$ cat src/rtl/fetch_pkg.sv
// Shared definitions for the instruction-fetch stage: FSM encoding and width/reset defaults.
package fetch_pkg;

    typedef enum logic [2:0] {
        BOOT  = 3'd0,
        IDLE  = 3'd1,
        REQ   = 3'd2,
        HOLD  = 3'd3,
        DRAIN = 3'd4
    } fetch_state_t;

    localparam int          FETCH_ADDR_W   = 32;
    localparam int          FETCH_DATA_W   = 32;
    localparam logic [31:0] FETCH_RESET_PC = 32'h0000_0000;

    // Instruction words are 4-byte aligned; anything else is faulted locally.
    function automatic logic is_misaligned(input logic [1:0] low_bits);
        return low_bits != 2'b00;
    endfunction

endpackage

$ cat src/rtl/fetch_perf_ctr.sv
// Fetch performance counters (memory stall cycles, delivered instructions).
// Only compiled into the design when FETCH_PERF_CNT_EN is defined.
`ifdef FETCH_PERF_CNT_EN
module fetch_perf_ctr (
    input  logic        clk,
    input  logic        reset,
    input  logic        stall,
    input  logic        handshake,
    output logic [31:0] stall_cycles,
    output logic [31:0] fetch_count
);

    always_ff @(posedge clk) begin
        if (reset) begin
            stall_cycles <= 32'd0;
            fetch_count  <= 32'd0;
        end else begin
            if (stall) begin
                stall_cycles <= stall_cycles + 32'd1;
            end
            if (handshake) begin
                fetch_count <= fetch_count + 32'd1;
            end
        end
    end

endmodule
`endif

$ cat src/rtl/fetch_unit.sv
// Instruction-fetch stage: req/ack memory read, instruction register, decode handshake, redirects.
// Optional counters enabled with FETCH_PERF_CNT_EN; otherwise stall_cycles/fetch_count read 0.
module fetch_unit
    import fetch_pkg::*;
#(
    parameter int                ADDR_W   = FETCH_ADDR_W,
    parameter int                DATA_W   = FETCH_DATA_W,
    parameter logic [ADDR_W-1:0] RESET_PC = ADDR_W'(FETCH_RESET_PC)
) (
    input  logic              clk,
    input  logic              reset,
    input  logic [ADDR_W-1:0] pc_in,
    input  logic              pc_valid,
    input  logic              redirect,
    output logic              fetch_busy,
    output logic              imem_req,
    output logic [ADDR_W-1:0] imem_addr,
    input  logic              imem_ack,
    input  logic [DATA_W-1:0] imem_rdata,
    input  logic              imem_err,
    output logic [DATA_W-1:0] instr_out,
    output logic [ADDR_W-1:0] instr_pc,
    output logic              instr_fault,
    output logic              instr_valid,
    input  logic              instr_ready,
    output logic [31:0]       stall_cycles,
    output logic [31:0]       fetch_count
);

    fetch_state_t      state, state_nx;
    logic [ADDR_W-1:0] addr_q, addr_nx;
    logic [ADDR_W-1:0] tgt_q, tgt_nx;
    logic [ADDR_W-1:0] pc_q, pc_nx;
    logic [DATA_W-1:0] instr_q, instr_nx;
    logic              fault_q, fault_nx;
    logic              valid_q, valid_nx;
    logic              launch;
    logic [ADDR_W-1:0] launch_addr;

    always_ff @(posedge clk) begin
        if (reset) begin
            state   <= BOOT;
            addr_q  <= '0;
            tgt_q   <= '0;
            pc_q    <= '0;
            instr_q <= '0;
            fault_q <= 1'b0;
            valid_q <= 1'b0;
        end else begin
            state   <= state_nx;
            addr_q  <= addr_nx;
            tgt_q   <= tgt_nx;
            pc_q    <= pc_nx;
            instr_q <= instr_nx;
            fault_q <= fault_nx;
            valid_q <= valid_nx;
        end
    end

    // Every path that starts a new fetch goes through 'launch' so the
    // misalignment short-circuit lives in one place.
    always_comb begin
        state_nx    = state;
        addr_nx     = addr_q;
        tgt_nx      = tgt_q;
        pc_nx       = pc_q;
        instr_nx    = instr_q;
        fault_nx    = fault_q;
        valid_nx    = valid_q;
        launch      = 1'b0;
        launch_addr = pc_in;

        case (state)
            BOOT: begin
                launch      = 1'b1;
                launch_addr = redirect ? pc_in : RESET_PC;
            end
            IDLE: begin
                launch = redirect || pc_valid;
            end
            REQ: begin
                if (imem_ack && !redirect) begin
                    instr_nx = imem_rdata;
                    pc_nx    = addr_q;
                    fault_nx = imem_err;
                    valid_nx = 1'b1;
                    state_nx = HOLD;
                end else if (imem_ack) begin
                    launch = 1'b1;
                end else if (redirect) begin
                    tgt_nx   = pc_in;
                    state_nx = DRAIN;
                end
            end
            DRAIN: begin
                // The old request must complete before the target can be issued.
                if (imem_ack) begin
                    launch      = 1'b1;
                    launch_addr = redirect ? pc_in : tgt_q;
                end else if (redirect) begin
                    tgt_nx = pc_in;
                end
            end
            HOLD: begin
                if (redirect || (instr_ready && pc_valid)) begin
                    launch = 1'b1;
                end else if (instr_ready) begin
                    valid_nx = 1'b0;
                    state_nx = IDLE;
                end
            end
            default: begin
                state_nx = BOOT;
            end
        endcase

        if (launch) begin
            if (is_misaligned(launch_addr[1:0])) begin
                state_nx = HOLD;
                instr_nx = '0;
                pc_nx    = launch_addr;
                fault_nx = 1'b1;
                valid_nx = 1'b1;
            end else begin
                state_nx = REQ;
                addr_nx  = launch_addr;
                valid_nx = 1'b0;
            end
        end
    end

    assign imem_req    = !reset && (state == REQ || state == DRAIN);
    assign imem_addr   = addr_q;
    assign fetch_busy  = reset || (state == BOOT) || (state == REQ) || (state == DRAIN)
                         || (state == HOLD && !instr_ready);
    assign instr_out   = instr_q;
    assign instr_pc    = pc_q;
    assign instr_fault = fault_q;
    assign instr_valid = valid_q;

`ifdef FETCH_PERF_CNT_EN
    logic stall_evt;
    logic hs_evt;

    assign stall_evt = imem_req && !imem_ack;
    assign hs_evt    = valid_q && instr_ready;

    fetch_perf_ctr u_perf (
        .clk          (clk),
        .reset        (reset),
        .stall        (stall_evt),
        .handshake    (hs_evt),
        .stall_cycles (stall_cycles),
        .fetch_count  (fetch_count)
    );
`else
    assign stall_cycles = 32'd0;
    assign fetch_count  = 32'd0;
`endif

endmodule

$ cat config.mk
export PLATFORM = ihp-sg13g2
export DESIGN_NAME = fetch_unit
export DESIGN_NICKNAME = d
export VERILOG_FILES = /design/src/rtl/fetch_pkg.sv /design/src/rtl/fetch_perf_ctr.sv /design/src/rtl/fetch_unit.sv
export SDC_FILE = /design/constraint.sdc
export NUM_CORES = 1
export LEC_CHECK = 0
export BUFFER_PORTS_ARGS = -buffer_cell sg13g2_buf_2
export CAP_MARGIN = 10
export CORE_AREA = 35 35 213 216
export DETAILED_ROUTE_END_ITERATION = 7
export DIE_AREA = 0 0 248 251
export SETUP_SLACK_MARGIN = 0.1
export SLEW_MARGIN = 20
export SYNTH_ARGS = -nofsm -noshare
export SYNTH_HDL_FRONTEND = slang
export SYNTH_SLANG_ARGS = --single-unit
$ cat constraint.sdc
create_clock -name clk -period 3.1 [get_ports clk]
set_input_delay 0.155 -clock clk [delete_from_list [all_inputs] [get_ports clk]]
set_output_delay 0.155 -clock clk [all_outputs]
set_load 0.005 [all_outputs]
$ cat ihp-sg13g2_excerpts/config.mk
# Some lines of ihp-sg13g2/config.mk
# The design's config.mk overrides what is set with ?=.
export DONT_USE_CELLS += \
sg13g2_lgcp_1 \
sg13g2_sighold \
sg13g2_slgcp_1 \
sg13g2_dfrbp_2
export IO_PLACER_V ?= Metal2
export IO_PLACER_H ?= Metal3
export CORE_MARGIN ?= 17.5
export PLACE_DENSITY ?= 0.65
export MIN_ROUTING_LAYER    ?= Metal2
export MAX_ROUTING_LAYER    ?= Metal5
$ cat ihp-sg13g2_excerpts/tech.lef
# Some lines of ihp-sg13g2/lef/sg13g2_tech.lef
LAYER Metal2
  TYPE ROUTING ;
  DIRECTION VERTICAL ;
  PITCH 0.48 ;
  WIDTH 0.20 ;
END Metal2
LAYER Metal3
  TYPE ROUTING ;
  DIRECTION HORIZONTAL ;
  PITCH 0.42 ;
  WIDTH 0.20 ;
END Metal3
LAYER Metal4
  TYPE ROUTING ;
  DIRECTION VERTICAL ;
  PITCH 0.48 ;
  WIDTH 0.20 ;
END Metal4
LAYER Metal5
  TYPE ROUTING ;
  DIRECTION HORIZONTAL ;
  PITCH 0.42 ;
  WIDTH 0.20 ;
END Metal5
# Some lines of ihp-sg13g2/lef/sg13g2_stdcell.lef
SITE CoreSite
  CLASS CORE ;
  SIZE 0.48 BY 3.78 ;
END CoreSite
$ cat ihp-sg13g2_excerpts/setRC.tcl
# Some lines of ihp-sg13g2/setRC.tcl
# kohm/um and pF/um, for estimates until the routed wires are extracted.
set_layer_rc -layer Metal2 -resistance 2.53519E-03 -capacitance 1.69121E-04
set_layer_rc -layer Metal3 -resistance 1.54329E-03 -capacitance 1.82832E-04
set_layer_rc -layer Metal4 -resistance 6.31424E-04 -capacitance 1.66454E-04
set_layer_rc -layer Metal5 -resistance 6.84051E-04 -capacitance 8.57431E-05
set_wire_rc -signal -resistance 2.07259E-03 -capacitance 1.73072E-04
set_wire_rc -clock -resistance 2.48603E-03 -capacitance 1.44812E-04
$ cat ihp-sg13g2_excerpts/cells.lib
/* Parts of the Liberty data used for synthesis and timing (excerpt, values as in the source).
   Cells: for some kinds of gate, the type with the most instances after synthesis of the first run.
   It also covers part of the worst setup path after synthesis of the first run. Delay tables are
   given for some arcs of that path. Everything else is left out. */
/* ihp-sg13g2/lib/sg13g2_stdcell_typ_1p20V_25C.lib */
library (sg13g2_stdcell_typ_1p20V_25C) {
  delay_model : table_lookup;
  capacitive_load_unit (1,pf);
  leakage_power_unit : "1pW";
  time_unit : "1ns";
  voltage_unit : "1V";
  nom_temperature : 25;
  nom_voltage : 1.2;
  operating_conditions (sg13g2_stdcell_typ_1p20V_25C) {
    process : 1;
    temperature : 25;
    voltage : 1.2;
  }
  lu_table_template (TIMING_DELAY_7x7ds1) {
    variable_1 : input_net_transition;
    variable_2 : total_output_net_capacitance;
  }
  cell (sg13g2_a21oi_1) {
    area : 9.072;
    cell_leakage_power : 114.477;
    pin (Y) {
      direction : "output";
      function : "!((A1*A2)+B1)";
    }
    pin (A1) {
      direction : "input";
      capacitance : 0.00301392;
    }
    pin (A2) {
      direction : "input";
      capacitance : 0.00304949;
    }
    pin (B1) {
      direction : "input";
      capacitance : 0.00287829;
    }
  }
  cell (sg13g2_buf_1) {
    area : 7.2576;
    cell_leakage_power : 110.317;
    pin (X) {
      direction : "output";
      function : "A";
    }
    pin (A) {
      direction : "input";
      capacitance : 0.00226339;
    }
  }
  cell (sg13g2_buf_8) {
    area : 23.5872;
    pin (X) {
      direction : "output";
      function : "A";
      timing () {
        related_pin : "A";
        timing_sense : positive_unate;
        timing_type : combinational;
        cell_rise (TIMING_DELAY_7x7ds1) {
          index_1 ("0.0186, 0.0966, 0.174, 0.3294, 0.6408, 1.263, 2.5074");
          index_2 ("0.001, 0.1872, 0.312, 0.5184, 0.864, 1.44, 2.4");
          values ( \
            "0.0558704, 0.128711, 0.172578, 0.244419, 0.365035, 0.565099, 0.898737", \
            "0.0936785, 0.167695, 0.211413, 0.283443, 0.403843, 0.604508, 0.938082", \
            "0.118276, 0.194256, 0.23788, 0.309986, 0.430223, 0.630608, 0.964049", \
            "0.153844, 0.234287, 0.277558, 0.348997, 0.468887, 0.668695, 1.00243", \
            "0.202884, 0.292883, 0.335451, 0.406911, 0.526009, 0.725633, 1.05896", \
            "0.269509, 0.377137, 0.419155, 0.489546, 0.608051, 0.806617, 1.13888", \
            "0.359444, 0.487487, 0.536873, 0.606497, 0.725066, 0.923544, 1.25452" \
          );
        }
      }
    }
    pin (A) {
      direction : "input";
      capacitance : 0.00856578;
    }
  }
  cell (sg13g2_dfrbpq_1) {
    area : 48.9888;
    cell_leakage_power : 510.516;
    pin (Q) {
      direction : "output";
      function : "IQ";
    }
    pin (CLK) {
      direction : "input";
      capacitance : 0.00276968;
    }
    pin (D) {
      direction : "input";
      capacitance : 0.00141962;
    }
    pin (RESET_B) {
      direction : "input";
      capacitance : 0.00508666;
    }
    ff (IQ,IQN) {
      clear : "RESET_B'";
      clocked_on : "CLK";
      next_state : "D";
    }
  }
  cell (sg13g2_mux2_1) {
    area : 18.144;
    cell_leakage_power : 246.339;
    pin (X) {
      direction : "output";
      function : "(!S*A0)+(S*A1)";
    }
    pin (A0) {
      direction : "input";
      capacitance : 0.00278055;
    }
    pin (A1) {
      direction : "input";
      capacitance : 0.00288461;
    }
    pin (S) {
      direction : "input";
      capacitance : 0.00505031;
    }
  }
  cell (sg13g2_nand2_1) {
    area : 7.2576;
    cell_leakage_power : 81.2456;
    pin (Y) {
      direction : "output";
      function : "!(A*B)";
    }
    pin (A) {
      direction : "input";
      capacitance : 0.00288593;
    }
    pin (B) {
      direction : "input";
      capacitance : 0.00297812;
    }
  }
  cell (sg13g2_nor2b_2) {
    area : 12.7008;
    pin (Y) {
      direction : "output";
      function : "!(A+!B_N)";
      timing () {
        related_pin : "B_N";
        timing_sense : positive_unate;
        timing_type : combinational;
        cell_rise (TIMING_DELAY_7x7ds1) {
          index_1 ("0.0186, 0.0966, 0.174, 0.3294, 0.6408, 1.263, 2.5074");
          index_2 ("0.001, 0.0468, 0.078, 0.1296, 0.216, 0.36, 0.6");
          values ( \
            "0.0785573, 0.213982, 0.30378, 0.452294, 0.700361, 1.11411, 1.80351", \
            "0.116584, 0.252127, 0.34221, 0.490906, 0.739416, 1.15316, 1.84362", \
            "0.14183, 0.278166, 0.368214, 0.51686, 0.765546, 1.17908, 1.86885", \
            "0.178896, 0.316831, 0.406917, 0.555457, 0.803968, 1.21797, 1.90772", \
            "0.230183, 0.372619, 0.462722, 0.611102, 0.859727, 1.27363, 1.96328", \
            "0.299348, 0.451771, 0.541562, 0.690273, 0.938432, 1.35275, 2.04218", \
            "0.39223, 0.563752, 0.653312, 0.801278, 1.05065, 1.46385, 2.15312" \
          );
        }
      }
    }
    pin (A) {
      direction : "input";
      capacitance : 0.00567165;
    }
    pin (B_N) {
      direction : "input";
      capacitance : 0.00268047;
    }
  }
}
### Cells and area after synthesis of the first run, for the excerpt's cell types

Cells by type:

| cell | number | area (sq um) |
|---|---|---|
| nand2_1 | 191 | 1,386.2 |
| dfrbpq_1 | 133 | 6,515.5 |
| a21oi_1 | 101 | 916.3 |
| buf_1 | 101 | 733.0 |
| mux2_1 | 62 | 1,124.9 |
| buf_8 | 7 | 165.1 |
| nor2b_2 | 3 | 38.1 |
| other types (20) | 156 | 1,550.0 |
| all cells | 754 | 12,429.1 |

### Worst setup path after synthesis of the first run, arc by arc

OpenSTA, ideal clock, no wires.

| start of the path | value |
|---|---|
| path kind | register -> register |
| clock arrival at the launching flip-flop | 0.0000 ns |

Arcs:

| cell | timing arc | transitions | input slew (ns) | fanout | output load (pF) | arc delay (ns) | arrival at the output (ns) |
|---|---|---|---|---|---|---|---|
| dfrbpq_1 | CLK to Q | rise to fall | 0.0000 | 1 | 0.0084 | 0.1635 | 0.1635 |
| buf_8 | A to X | fall to fall | 0.0358 | 8 | 0.0231 | 0.0790 | 0.2425 |
| or3_1 | B to X | fall to fall | 0.0248 | 3 | 0.0086 | 0.1557 | 0.3982 |
| or2_1 | B to X | fall to fall | 0.0508 | 1 | 0.0036 | 0.1066 | 0.5048 |
| buf_4 | A to X | fall to fall | 0.0301 | 5 | 0.0129 | 0.0762 | 0.5810 |
| a22oi_1 | A1 to Y | fall to rise | 0.0254 | 3 | 0.0086 | 0.1013 | 0.6823 |
| nor2b_2 | B_N to Y | rise to rise | 0.1125 | 1 | 0.0087 | 0.1446 | 0.8269 |
| buf_8 | A to X | rise to rise | 0.0606 | 6 | 0.0673 | 0.1024 | 0.9294 |
| buf_16 | A to X | rise to rise | 0.0479 | 10 | 0.0510 | 0.0801 | 1.0094 |
| mux2_1 | S to X | rise to fall | 0.0278 | 1 | 0.0014 | 0.1438 | 1.1533 |

| end of the path | value |
|---|---|
| arrival time | 1.1533 ns |
| required time | 2.9781 ns |
| path slack | 1.8249 ns |

==> results of run 1 <==
-- routing by layer --
layer / wire length, µm / up-vias / GRT usage
Metal1: - / 3215 / -
Metal2: 17700 / 2720 / 0.166
Metal3: 15600 / 60 / 0.116
Metal4: 294 / 0 / 0.000487
Metal5: 0 / - / 0
-- flip-flops by register name, summed over array words and instances, names as in the netlist --
name / count
imem_addr: 32
instr_out: 32
instr_pc: 32
tgt_q: 32
state: 3
instr_fault: 1
instr_valid: 1
-- layout make-up --
class / instances / area share
multi-input combinational: 490 / 0.271
tie: 197 / 0.0825
clock inverter: 5 / 0.00157
clock buffer: 49 / 0.0868
timing repair buffer: 308 / 0.181
inverter: 4 / 0.00126
sequential: 133 / 0.376
-- worst min-delay path, stage by stage --
cell,delay (ns)
buf_2,0.09
a21oi_1,0.08
nor4_1,0.04
-- power breakdown --
part           switching, mW  internal (mW)  total (mW)
Clock                  0.628           1.53        2.16
Combinational          0.380          0.382       0.762
Sequential            0.0644           2.55        2.61
-- cell usage in the layout (no fill, tap or decap) --
cell           Yosys  layout
nor2b_1           32      32
mux2_1            62      62
or2_1              7       7
nor2b_2            3       3
tiehi              1     133
buf_1            101      73
o21ai_1            6       6
nor2_1            33      33
nor3_1             4       4
and3_1             2       2
a21o_1             1       1
dlygate4sd3_1      0      65
nand2_1          191     191
nor3_2             1       1
a21oi_1          101     101
dfrbpq_1         133     133
inv_1              4       9
nor4_1             1       1
a22oi_1           35      35
nand2b_1           4       4
buf_16             3      16
buf_2             12     170
tielo              1      64
nand3b_1           1       1
nand3_1            4       4
buf_8              7      33
or3_1              2       2
-- per-stage QoR --
step	worst slack (ns)	power, mW
CTS	1.20	5.57
floorplan	1.82	3.16
detailed placement	1.20	3.34
finish	1.19	5.53
global route	1.07	5.74
global placement	1.28	3.34
-- final timing paths --
kind                                   start            to  slack (ns)  cells past startpoint
worst max register to register      state[2]  instr_pc[10]        1.19                      8
worst max-delay path                state[2]  instr_pc[10]        1.19                      8
worst min-delay path                redirect      state[2]        0.03                      3
worst min register to register  imem_addr[0]  imem_addr[0]        0.29                      2
-- timing repair --
| action | CTS | global route |
|---|---|---|
| setup buffers | 0 | 0 |
| setup endpoints to repair | 0 | 0 |
| hold buffers | 65 | 0 |
| endpoints found under the hold margin | 64 | 0 |
-- cell families after synthesis --
kind of cell	after synthesis	share of synthesized area
DFF	133	0.524
buffers and inverters	129	0.0961
other	2	0.00117
and+or+nand+nor	285	0.178
muxes	62	0.0905
AOI/OAI and AO/OA	143	0.110
==> results.py, run 1 <==
metrics = {
    "logic_synthesis": {
        "yosys.area.top_type": "dfrbpq_1",
        "synth.most_common_cell": "nand2_1",
        "syn_area_mm2": 0.0124,
        "synth_cell_types": 27,
        "ys_seq_area_frac": 0.524,
        "synth_common_cells": "nand2_1, dfrbpq_1, a21oi_1, buf_1, mux2_1",
        "avgSynthCellArea_um2": 16.5,
        "synth_top_area_frac": 0.524,
        "yosys_most_used_dff": "dfrbpq_1",
        "ys_top_cells_by_area": "dfrbpq_1, nand2_1, mux2_1, a21oi_1, buf_1",
        "ys_warn_count": 1,
        "synth_cells": 754,
        "ys_seq_elements": 133,
    },
    "outcome": {
        "status": "finished, violations left",
        "violations": "max-fanout violations",
    },
    "clocking": {
        "clk_transition_reported_paths_ns": 0.02,
        "cts_tree": "built",
        "clockBufferDepth": 3,
        "h-tree-depth": 5,
        "cts_inserted_buffers": 49,
        "cts-root-buf": "buf_8",
        "clkLatencyLatePin_ns": 0.37,
        "ctsResizeCount": 0,
        "cts.sinks": 133,
    },
    "worst_setup_path": {
        "cp_num_buf_inv": 3,
        "worstPathArrival_ns": 2.16,
        "path_cells": "nor2b_1 > o21ai_1 > a22oi_1 > buf_1 > or2_1 > buf_1 > buf_1 > mux2_1",
        "cp_common_cell": "buf_1",
        "worstPathRequired_ns": 3.35,
        "crit_path_start_kind": "flip-flop",
        "cp_slowest_cell": "buf_1",
        "cpLargestDelayFamily": "buffers and inverters",
        "cpPeakStageDelay_ns": 0.31,
        "cp_max_fo": 8,
        "crit_path_end_kind": "flip-flop",
        "crit_type": "flip-flop to flip-flop",
    },
    "layout": {
        "multi_input_area_mm2": 0.00471,
        "design_area_mm2": 0.0173,
        "insertedDiodeCount": 0,
        "syn_to_final_growth_pct": 39.5,
        "regArea_mm2": 0.00652,
        "layout-drive-gt1-share": 0.188,
        "fillers": 1734,
        "final_cells": 1186,
        "final_util": 0.550,
        "final_nets": 1254,
    },
    "global_routing": {
        "grt.overflow.total": 0,
        "antenna_found_initial": 0,
        "grt_pass1_wl_mm": 48.0,
        "grt_max_degree": 17,
        "grt_pass1_vias": 6337,
        "grt_usage": 0.0694,
    },
    "min_path": {
        "hold_class": "primary input to flip-flop",
    },
    "floorplanning": {
        "core-area_mm2": 0.0316,
        "start_util": 0.394,
        "die-area_mm2": 0.0622,
        "dieWidth_um": 248,
        "taps": 0,
        "rows": 47,
        "die_h_um": 251,
        "io_pins": 235,
    },
    "timing": {
        "hold_viol_final": 0,
        "min_period_ns": 1.91,
        "finalSetupViolCount": 0,
        "holdWs_ns": 0.0312,
        "max_clock_freq_mhz": 523,
        "drv_fanout": 1,
        "fin_skew_ns": 0.00657,
        "finalSetupTns_ns": 0,
        "fin_crit_sh": 0.617,
        "tightest_slew_ns": 0.360,
        "rsz0062_at_grt": "false",
        "final_max_slew_viol_count": 0,
        "relSlewSlack": 0.856,
    },
    "placement": {
        "port_buffers": 170,
        "place_area_mm2": 0.0147,
        "gp_congestion": 0.565,
        "dp_hpwl_mm": 26.3,
        "dp.cells": 1067,
    },
    "power": {
        "p_leak_nw": 1010,
        "power_density_mw_per_mm2": 319,
        "ir_drop_mv": 14.5,
    },
    "detailed_routing": {
        "wl_per_cell_um": 28.3,
        "dr.pass1.iters": 4,
        "drtAntennaViolNets": 0,
        "viasPerCell": 5.05,
        "wl_mm": 33.6,
        "vias": 5995,
        "drt_iter0_markers": 290,
        "drc": 0,
    },
    "run": {
        "max_cap_viol_count": 0,
    },
}
(Power assumes the default switching activity.)
==> run 2: changes to the inputs <==
--- a/config.mk
+++ b/config.mk
@@ -10,6 +10,7 @@
 export CORE_AREA = 35 35 213 216
 export DETAILED_ROUTE_END_ITERATION = 7
 export DIE_AREA = 0 0 248 251
+export PLACE_DENSITY = 0.67
 export SETUP_SLACK_MARGIN = 0.1
 export SLEW_MARGIN = 20
 export SYNTH_ARGS = -nofsm -noshare
==> constraint.sdc (replaced) <==
create_clock -name clk -period 1.6 [get_ports clk]
set_input_delay 0.08 -clock clk [delete_from_list [all_inputs] [get_ports clk]]
set_output_delay 0.08 -clock clk [all_outputs]
set_load 0.005 [all_outputs]
==> run 2 against run 1 <==
Count of clock-buffer cells in the layout unchanged. Combinational power rose by 120%. Global-route usage is essentially flat. Fmax grew 37%. Wire length up 0.25%. First-iteration DRC count increased by 10%. The flow still finishes with violations (max-fanout violations). Via count increased by 1.2%. Critical path type unchanged.
==> results.py, run 2 (synthesis results as in run 1) <==
metrics = {
    "timing": {
        "fin_crit_sh": 0.871,
        "fin_skew_ns": 0.0226,
        "finalSetupTns_ns": 0,
        "relSlewSlack": 0.864,
        "max_clock_freq_mhz": 717,
        "tightest_slew_ns": 0.341,
        "rsz0062_at_grt": "false",
        "min_period_ns": 1.39,
        "final_max_slew_viol_count": 0,
        "hold_viol_final": 0,
        "drv_fanout": 1,
        "finalSetupViolCount": 0,
        "holdWs_ns": 0.0316,
    },
    "layout": {
        "final_nets": 1275,
        "mostFrequentLayoutCells": "nand2_1, buf_2, tiehi",
        "syn_to_final_growth_pct": 42.3,
        "layout-drive-gt1-share": 0.205,
        "final_common_cell": "nand2_1",
        "design_area_mm2": 0.0177,
        "insertedDiodeCount": 0,
    },
    "worst_setup_path": {
        "cpPeakStageDelay_ns": 0.30,
        "cp_max_fo": 7,
        "path_cells": "buf_1 > inv_1 > nor2_1 > a22oi_1 > buf_2 > o21ai_1 > buf_1 > a21oi_1",
        "worstPathArrival_ns": 1.65,
        "cp_slowest_cell": "o21ai_1",
        "crit_path_end_kind": "flip-flop",
        "startpoint": "state[0]",
        "crit_path_start_kind": "flip-flop",
        "r2r_start": "state[0]",
        "worstPathRequired_ns": 1.85,
        "crit_type": "flip-flop to flip-flop",
        "cp_common_cell": "buf_1",
    },
    "min_path": {
        "hold_start": "imem_ack",
        "hold_class": "primary input to flip-flop",
    },
    "floorplanning": {
        "taps": 0,
        "rows": 47,
        "die-area_mm2": 0.0622,
        "dieWidth_um": 248,
        "io_pins": 235,
        "start_util": 0.394,
        "die_h_um": 251,
        "core-area_mm2": 0.0316,
    },
    "clocking": {
        "h-tree-depth": 5,
        "cts_inserted_buffers": 49,
        "cts_tree": "built",
        "cts-root-buf": "buf_8",
        "clkLatencyLatePin_ns": 0.38,
        "clk_transition_reported_paths_ns": 0.03,
        "clockBufferDepth": 3,
        "cts.sinks": 133,
    },
    "detailed_routing": {
        "drc": 0,
        "metal4_length_um": 612,
        "dr.pass1.iters": 4,
        "wl_per_cell_um": 27.9,
        "wl_mm": 33.7,
        "drt_iter0_markers": 319,
        "drtAntennaViolNets": 0,
        "wl_metal2_mm": 17.4,
        "viasPerCell": 5.02,
        "route.metal3.wl_mm": 15.6,
        "vias": 6064,
    },
    "outcome": {
        "violations": "max-fanout violations",
        "status": "finished, violations left",
    },
    "power": {
        "p_leak_nw": 997,
        "p_sw_mw": 2.12,
        "switching_share": 0.194,
        "seqPwrFrac": 0.464,
        "intPower_mw": 8.78,
        "p_comb_frac": 0.150,
        "pwr-share-clk": 0.386,
        "ir_drop_mv": 15.3,
        "power_mw": 10.9,
        "power_density_mw_per_mm2": 616,
    },
    "placement": {
        "place_area_mm2": 0.0150,
        "port_buffers": 170,
        "dp_hpwl_mm": 26.1,
        "gp_congestion": 0.558,
    },
    "global_routing": {
        "grt_pass1_vias": 6372,
        "grt.overflow.total": 0,
        "grt_pass1_wl_mm": 48.4,
        "grt_usage": 0.0697,
        "antenna_found_initial": 0,
        "grt_max_degree": 17,
    },
    "run": {
        "max_cap_viol_count": 0,
    },
}
[run 2: cell types whose count changed in the layout (fill, tap and decap cells not counted)]
cell	before	now
dfrbpq_1	133	132
and3_1	2	1
dfrbpq_2	0	1
buf_4	0	3
and3_2	0	1
dlygate4sd3_1	65	68
buf_8	33	41
buf_1	73	68
buf_2	170	182
[run 2: layout make-up]
cell class	count	area, µm²
fillers	1682	13900
multi-input cells	490	4710
inverters	4	21.8
clock buffers	49	1500
clock inverters	5	27.2
flip-flops and latches	133	6520
tie cells	197	1430
repair buffers	329	3490
[run 2: power groups by stage]
stage	logic [mW]	registers (mW)	clock network (mW)
detailed placement	1.47	5.09	0
CTS	1.61	5.06	4.25
global placement	1.47	5.09	0
global route	1.80	5.08	4.42
finish	1.64	5.06	4.20
floorplan	1.05	5.07	0
[run 2: final timing paths]
check                                    end  slack, ns  cells after the start
worst min-delay path                state[2]       0.03                      4
worst max-delay path            instr_out[7]       0.21                      8
worst min register to register  imem_addr[0]       0.29                      2
worst max register to register  instr_out[7]       0.21                      8
[run 2: routing by layer]
metal   track usage  vias to the layer above  part of all wire
Metal4            0                        0             0.018
Metal2        0.167                     2687              0.52
Metal3        0.117                      121              0.46
Metal1            -                     3256                 -
Metal5            0                        -                 0
[run 2: timing repair]
| item | in CTS | in global routing |
|---|---|---|
| pin swaps | 1 | 1 |
| hold buffers | 68 | 0 |
| setup buffers | 2 | 3 |
| endpoints found under the hold margin | 69 | 0 |
| endpoints found under the setup margin | 24 | 71 |
| resized for setup | 0 | 6 |
[run 2: worst max-delay path, delay by kind of cell (launching register included)]
kind,cells,cell delay [ns]
buffers and inverters,4,0.56
DFF,1,0.20
and+or+nand+nor,1,0.07
AOI/OAI and AO/OA,3,0.45
[run 2: metrics by stage]
stage,setup WS (ns),utilization,instances
after floorplan,0.325,-,949
after global routing,0.107,0.561,1207
after global placement,0.125,0.474,1080
final,0.206,0.561,1207
after CTS,0.102,0.559,1204
after detailed placement,0.0845,0.474,1080
==> run 3: changes to the inputs <==
--- a/config.mk
+++ b/config.mk
@@ -7,10 +7,10 @@
 export LEC_CHECK = 0
 export BUFFER_PORTS_ARGS = -buffer_cell sg13g2_buf_2
 export CAP_MARGIN = 10
-export CORE_AREA = 35 35 213 216
+export CORE_AREA = 35 35 199 202
 export DETAILED_ROUTE_END_ITERATION = 7
-export DIE_AREA = 0 0 248 251
-export PLACE_DENSITY = 0.67
+export DIE_AREA = 0 0 234 237
+export PLACE_DENSITY = 0.77
 export SETUP_SLACK_MARGIN = 0.1
 export SLEW_MARGIN = 20
 export SYNTH_ARGS = -nofsm -noshare
==> run 3 against run 2 <==
The flow still finishes with violations (max-fanout violations). Wire length is 4.4% higher. Final area up 0.27%. Count of clock-buffer cells in the layout unchanged. Via count is 3.0% higher. Combinational power is essentially flat. Setup slack lost 0.018 ns. Die area shrank 11%. Register-to-register slack got worse by 0.02 ns. Core utilization up 11 points. Non-clock buffer count increased by 5. Critical path depth shrank 1. Critical path type unchanged. Largest cell class unchanged. Largest power group unchanged.
==> results.py, run 3 (synthesis results as in run 1) <==
metrics = {
    "global_routing": {
        "grt.overflow.total": 0,
        "antenna_found_initial": 0,
        "grt_pass1_vias": 6520,
        "grt_max_degree": 17,
        "grt_usage": 0.0814,
        "grt_pass1_wl_mm": 50.3,
    },
    "clocking": {
        "cts.sinks": 133,
        "clockBufferDepth": 3,
        "clkLatencyLatePin_ns": 0.37,
        "h-tree-depth": 5,
        "cts-root-buf": "buf_8",
        "clk_transition_reported_paths_ns": 0.03,
        "cts_tree": "built",
        "cts_inserted_buffers": 49,
    },
    "timing": {
        "finalSetupViolCount": 0,
        "fin_skew_ns": 0.00620,
        "drv_fanout": 1,
        "relSlewSlack": 0.922,
        "max_clock_freq_mhz": 708,
        "finalSetupTns_ns": 0,
        "hold_viol_final": 0,
        "tightest_slew_ns": 0.195,
        "fin_crit_sh": 0.883,
        "final_max_slew_viol_count": 0,
        "min_period_ns": 1.41,
        "rsz0062_at_grt": "false",
        "holdWs_ns": 0.143,
    },
    "worst_setup_path": {
        "crit_path_start_kind": "flip-flop",
        "cp_max_fo": 8,
        "reg2reg_to": "imem_addr[18]",
        "reg2reg_slack_ns": 0.19,
        "worstPathRequired_ns": 1.85,
        "r2r_cells": 7,
        "r2r_start": "state[1]",
        "worstPathArrival_ns": 1.66,
        "crit_path_end_kind": "flip-flop",
        "crit_type": "flip-flop to flip-flop",
    },
    "floorplanning": {
        "core-area_mm2": 0.0266,
        "start_util": 0.467,
        "dieWidth_um": 234,
        "rows": 43,
        "taps": 0,
        "die-area_mm2": 0.0555,
        "die_h_um": 237,
        "io_pins": 235,
    },
    "power": {
        "pwr-share-clk": 0.387,
        "ir_drop_mv": 8.44,
        "power_density_mw_per_mm2": 614,
        "p_sw_mw": 2.15,
        "intPower_mw": 8.75,
        "seqPwrFrac": 0.464,
        "p_comb_frac": 0.149,
        "switching_share": 0.197,
        "p_leak_nw": 694,
    },
    "detailed_routing": {
        "vias": 6244,
        "drc": 0,
        "drtAntennaViolNets": 0,
        "drt_iter0_markers": 260,
        "wl_per_cell_um": 29.0,
        "wl_mm": 35.1,
        "dr.pass1.iters": 4,
        "viasPerCell": 5.15,
    },
    "placement": {
        "gp_congestion": 0.573,
        "dp_hpwl_mm": 25.9,
        "port_buffers": 170,
    },
    "run": {
        "max_cap_viol_count": 0,
    },
    "min_path": {
        "hold_depth": 5,
        "hold_start": "imem_ack",
        "hold_class": "primary input to flip-flop",
        "hold_end": "tgt_q[28]",
    },
    "layout": {
        "final_common_cell": "nand2_1",
        "mostFrequentLayoutCells": "nand2_1, buf_2, tiehi",
        "final_nets": 1280,
        "syn_to_final_growth_pct": 42.7,
        "insertedDiodeCount": 0,
        "layout-drive-gt1-share": 0.212,
    },
    "outcome": {
        "violations": "max-fanout violations",
        "status": "finished, violations left",
    },
}
==> run 3: layout make-up <==
class	instances	area, µm²
Clock buffer	49	1500
Clock inverter	5	27.2
Fill cell	1248	8860
Inverter	4	21.8
Multi-Input combinational cell	490	4710
Sequential cell	133	6520
Tie cell	197	1430
Timing Repair Buffer	334	3530
==> run 3: power groups by stage <==
stage,Clock (mW),Combinational (mW),Sequential [mW]
3_3_place_gp,0,1.42,5.08
4_1_cts,4.23,1.57,5.06
2_1_floorplan,0,1.05,5.07
5_1_grt,4.42,1.77,5.08
3_5_place_dp,0,1.44,5.09
6_report,4.22,1.63,5.06
==> run 3: stage by stage <==
| step | instances | setup WS (ns) | instance area, µm² | util | power [mW] |
|---|---|---|---|---|---|
| after global routing | 1212 | 0.102 | 17700 | 0.667 | 11.3 |
| final | 1212 | 0.187 | 17700 | 0.667 | 10.9 |
| after floorplan | 949 | 0.325 | 13800 | - | 6.12 |
| after detailed placement | 1079 | 0.0475 | 15000 | 0.563 | 6.53 |
| after CTS | 1204 | 0.101 | 17700 | 0.663 | 10.9 |
| after global placement | 1078 | 0.116 | 15000 | 0.562 | 6.50 |
==> run 3: critical path, cell delays in order (launching register included) <==
cell	delay (ns)
dfrbpq_2	0.21
or3_1	0.19
or2_2	0.16
a22oi_1	0.13
nor2b_2	0.18
buf_8	0.12
buf_4	0.13
mux2_1	0.18
==> run 3: layer usage <==
layer | track usage | up-vias | part of all wire | wire (µm)
Metal1 | - | 3254 | - | -
Metal2 | 0.203 | 2880 | 0.54 | 18900
Metal3 | 0.130 | 110 | 0.44 | 15500
Metal4 | 0.000625 | 0 | 0.022 | 764
Metal5 | 0 | - | 0 | 0
==> run 3: worst max-delay path by stage <==
stage	from	endpoint	slack (ns)	cells after the start
3_5_place_dp	state[2]	instr_out[18]	0.05	6
4_1_cts	state[1]	imem_addr[18]	0.10	7
3_3_place_gp	state[1]	imem_addr[11]	0.12	7
2_1_floorplan	state[0]	imem_addr[10]	0.32	9
5_1_grt	state[1]	imem_addr[18]	0.10	7
6_report	state[1]	imem_addr[18]	0.19	7
==> run 3: what timing repair did <==
item,4_1_cts,5_1_grt
endpoints found under the setup margin,54,75
setup buffers,2,8
hold buffers,69,0
gates resized for setup,2,14
pin swaps,1,3
hold endpoints to repair,68,0
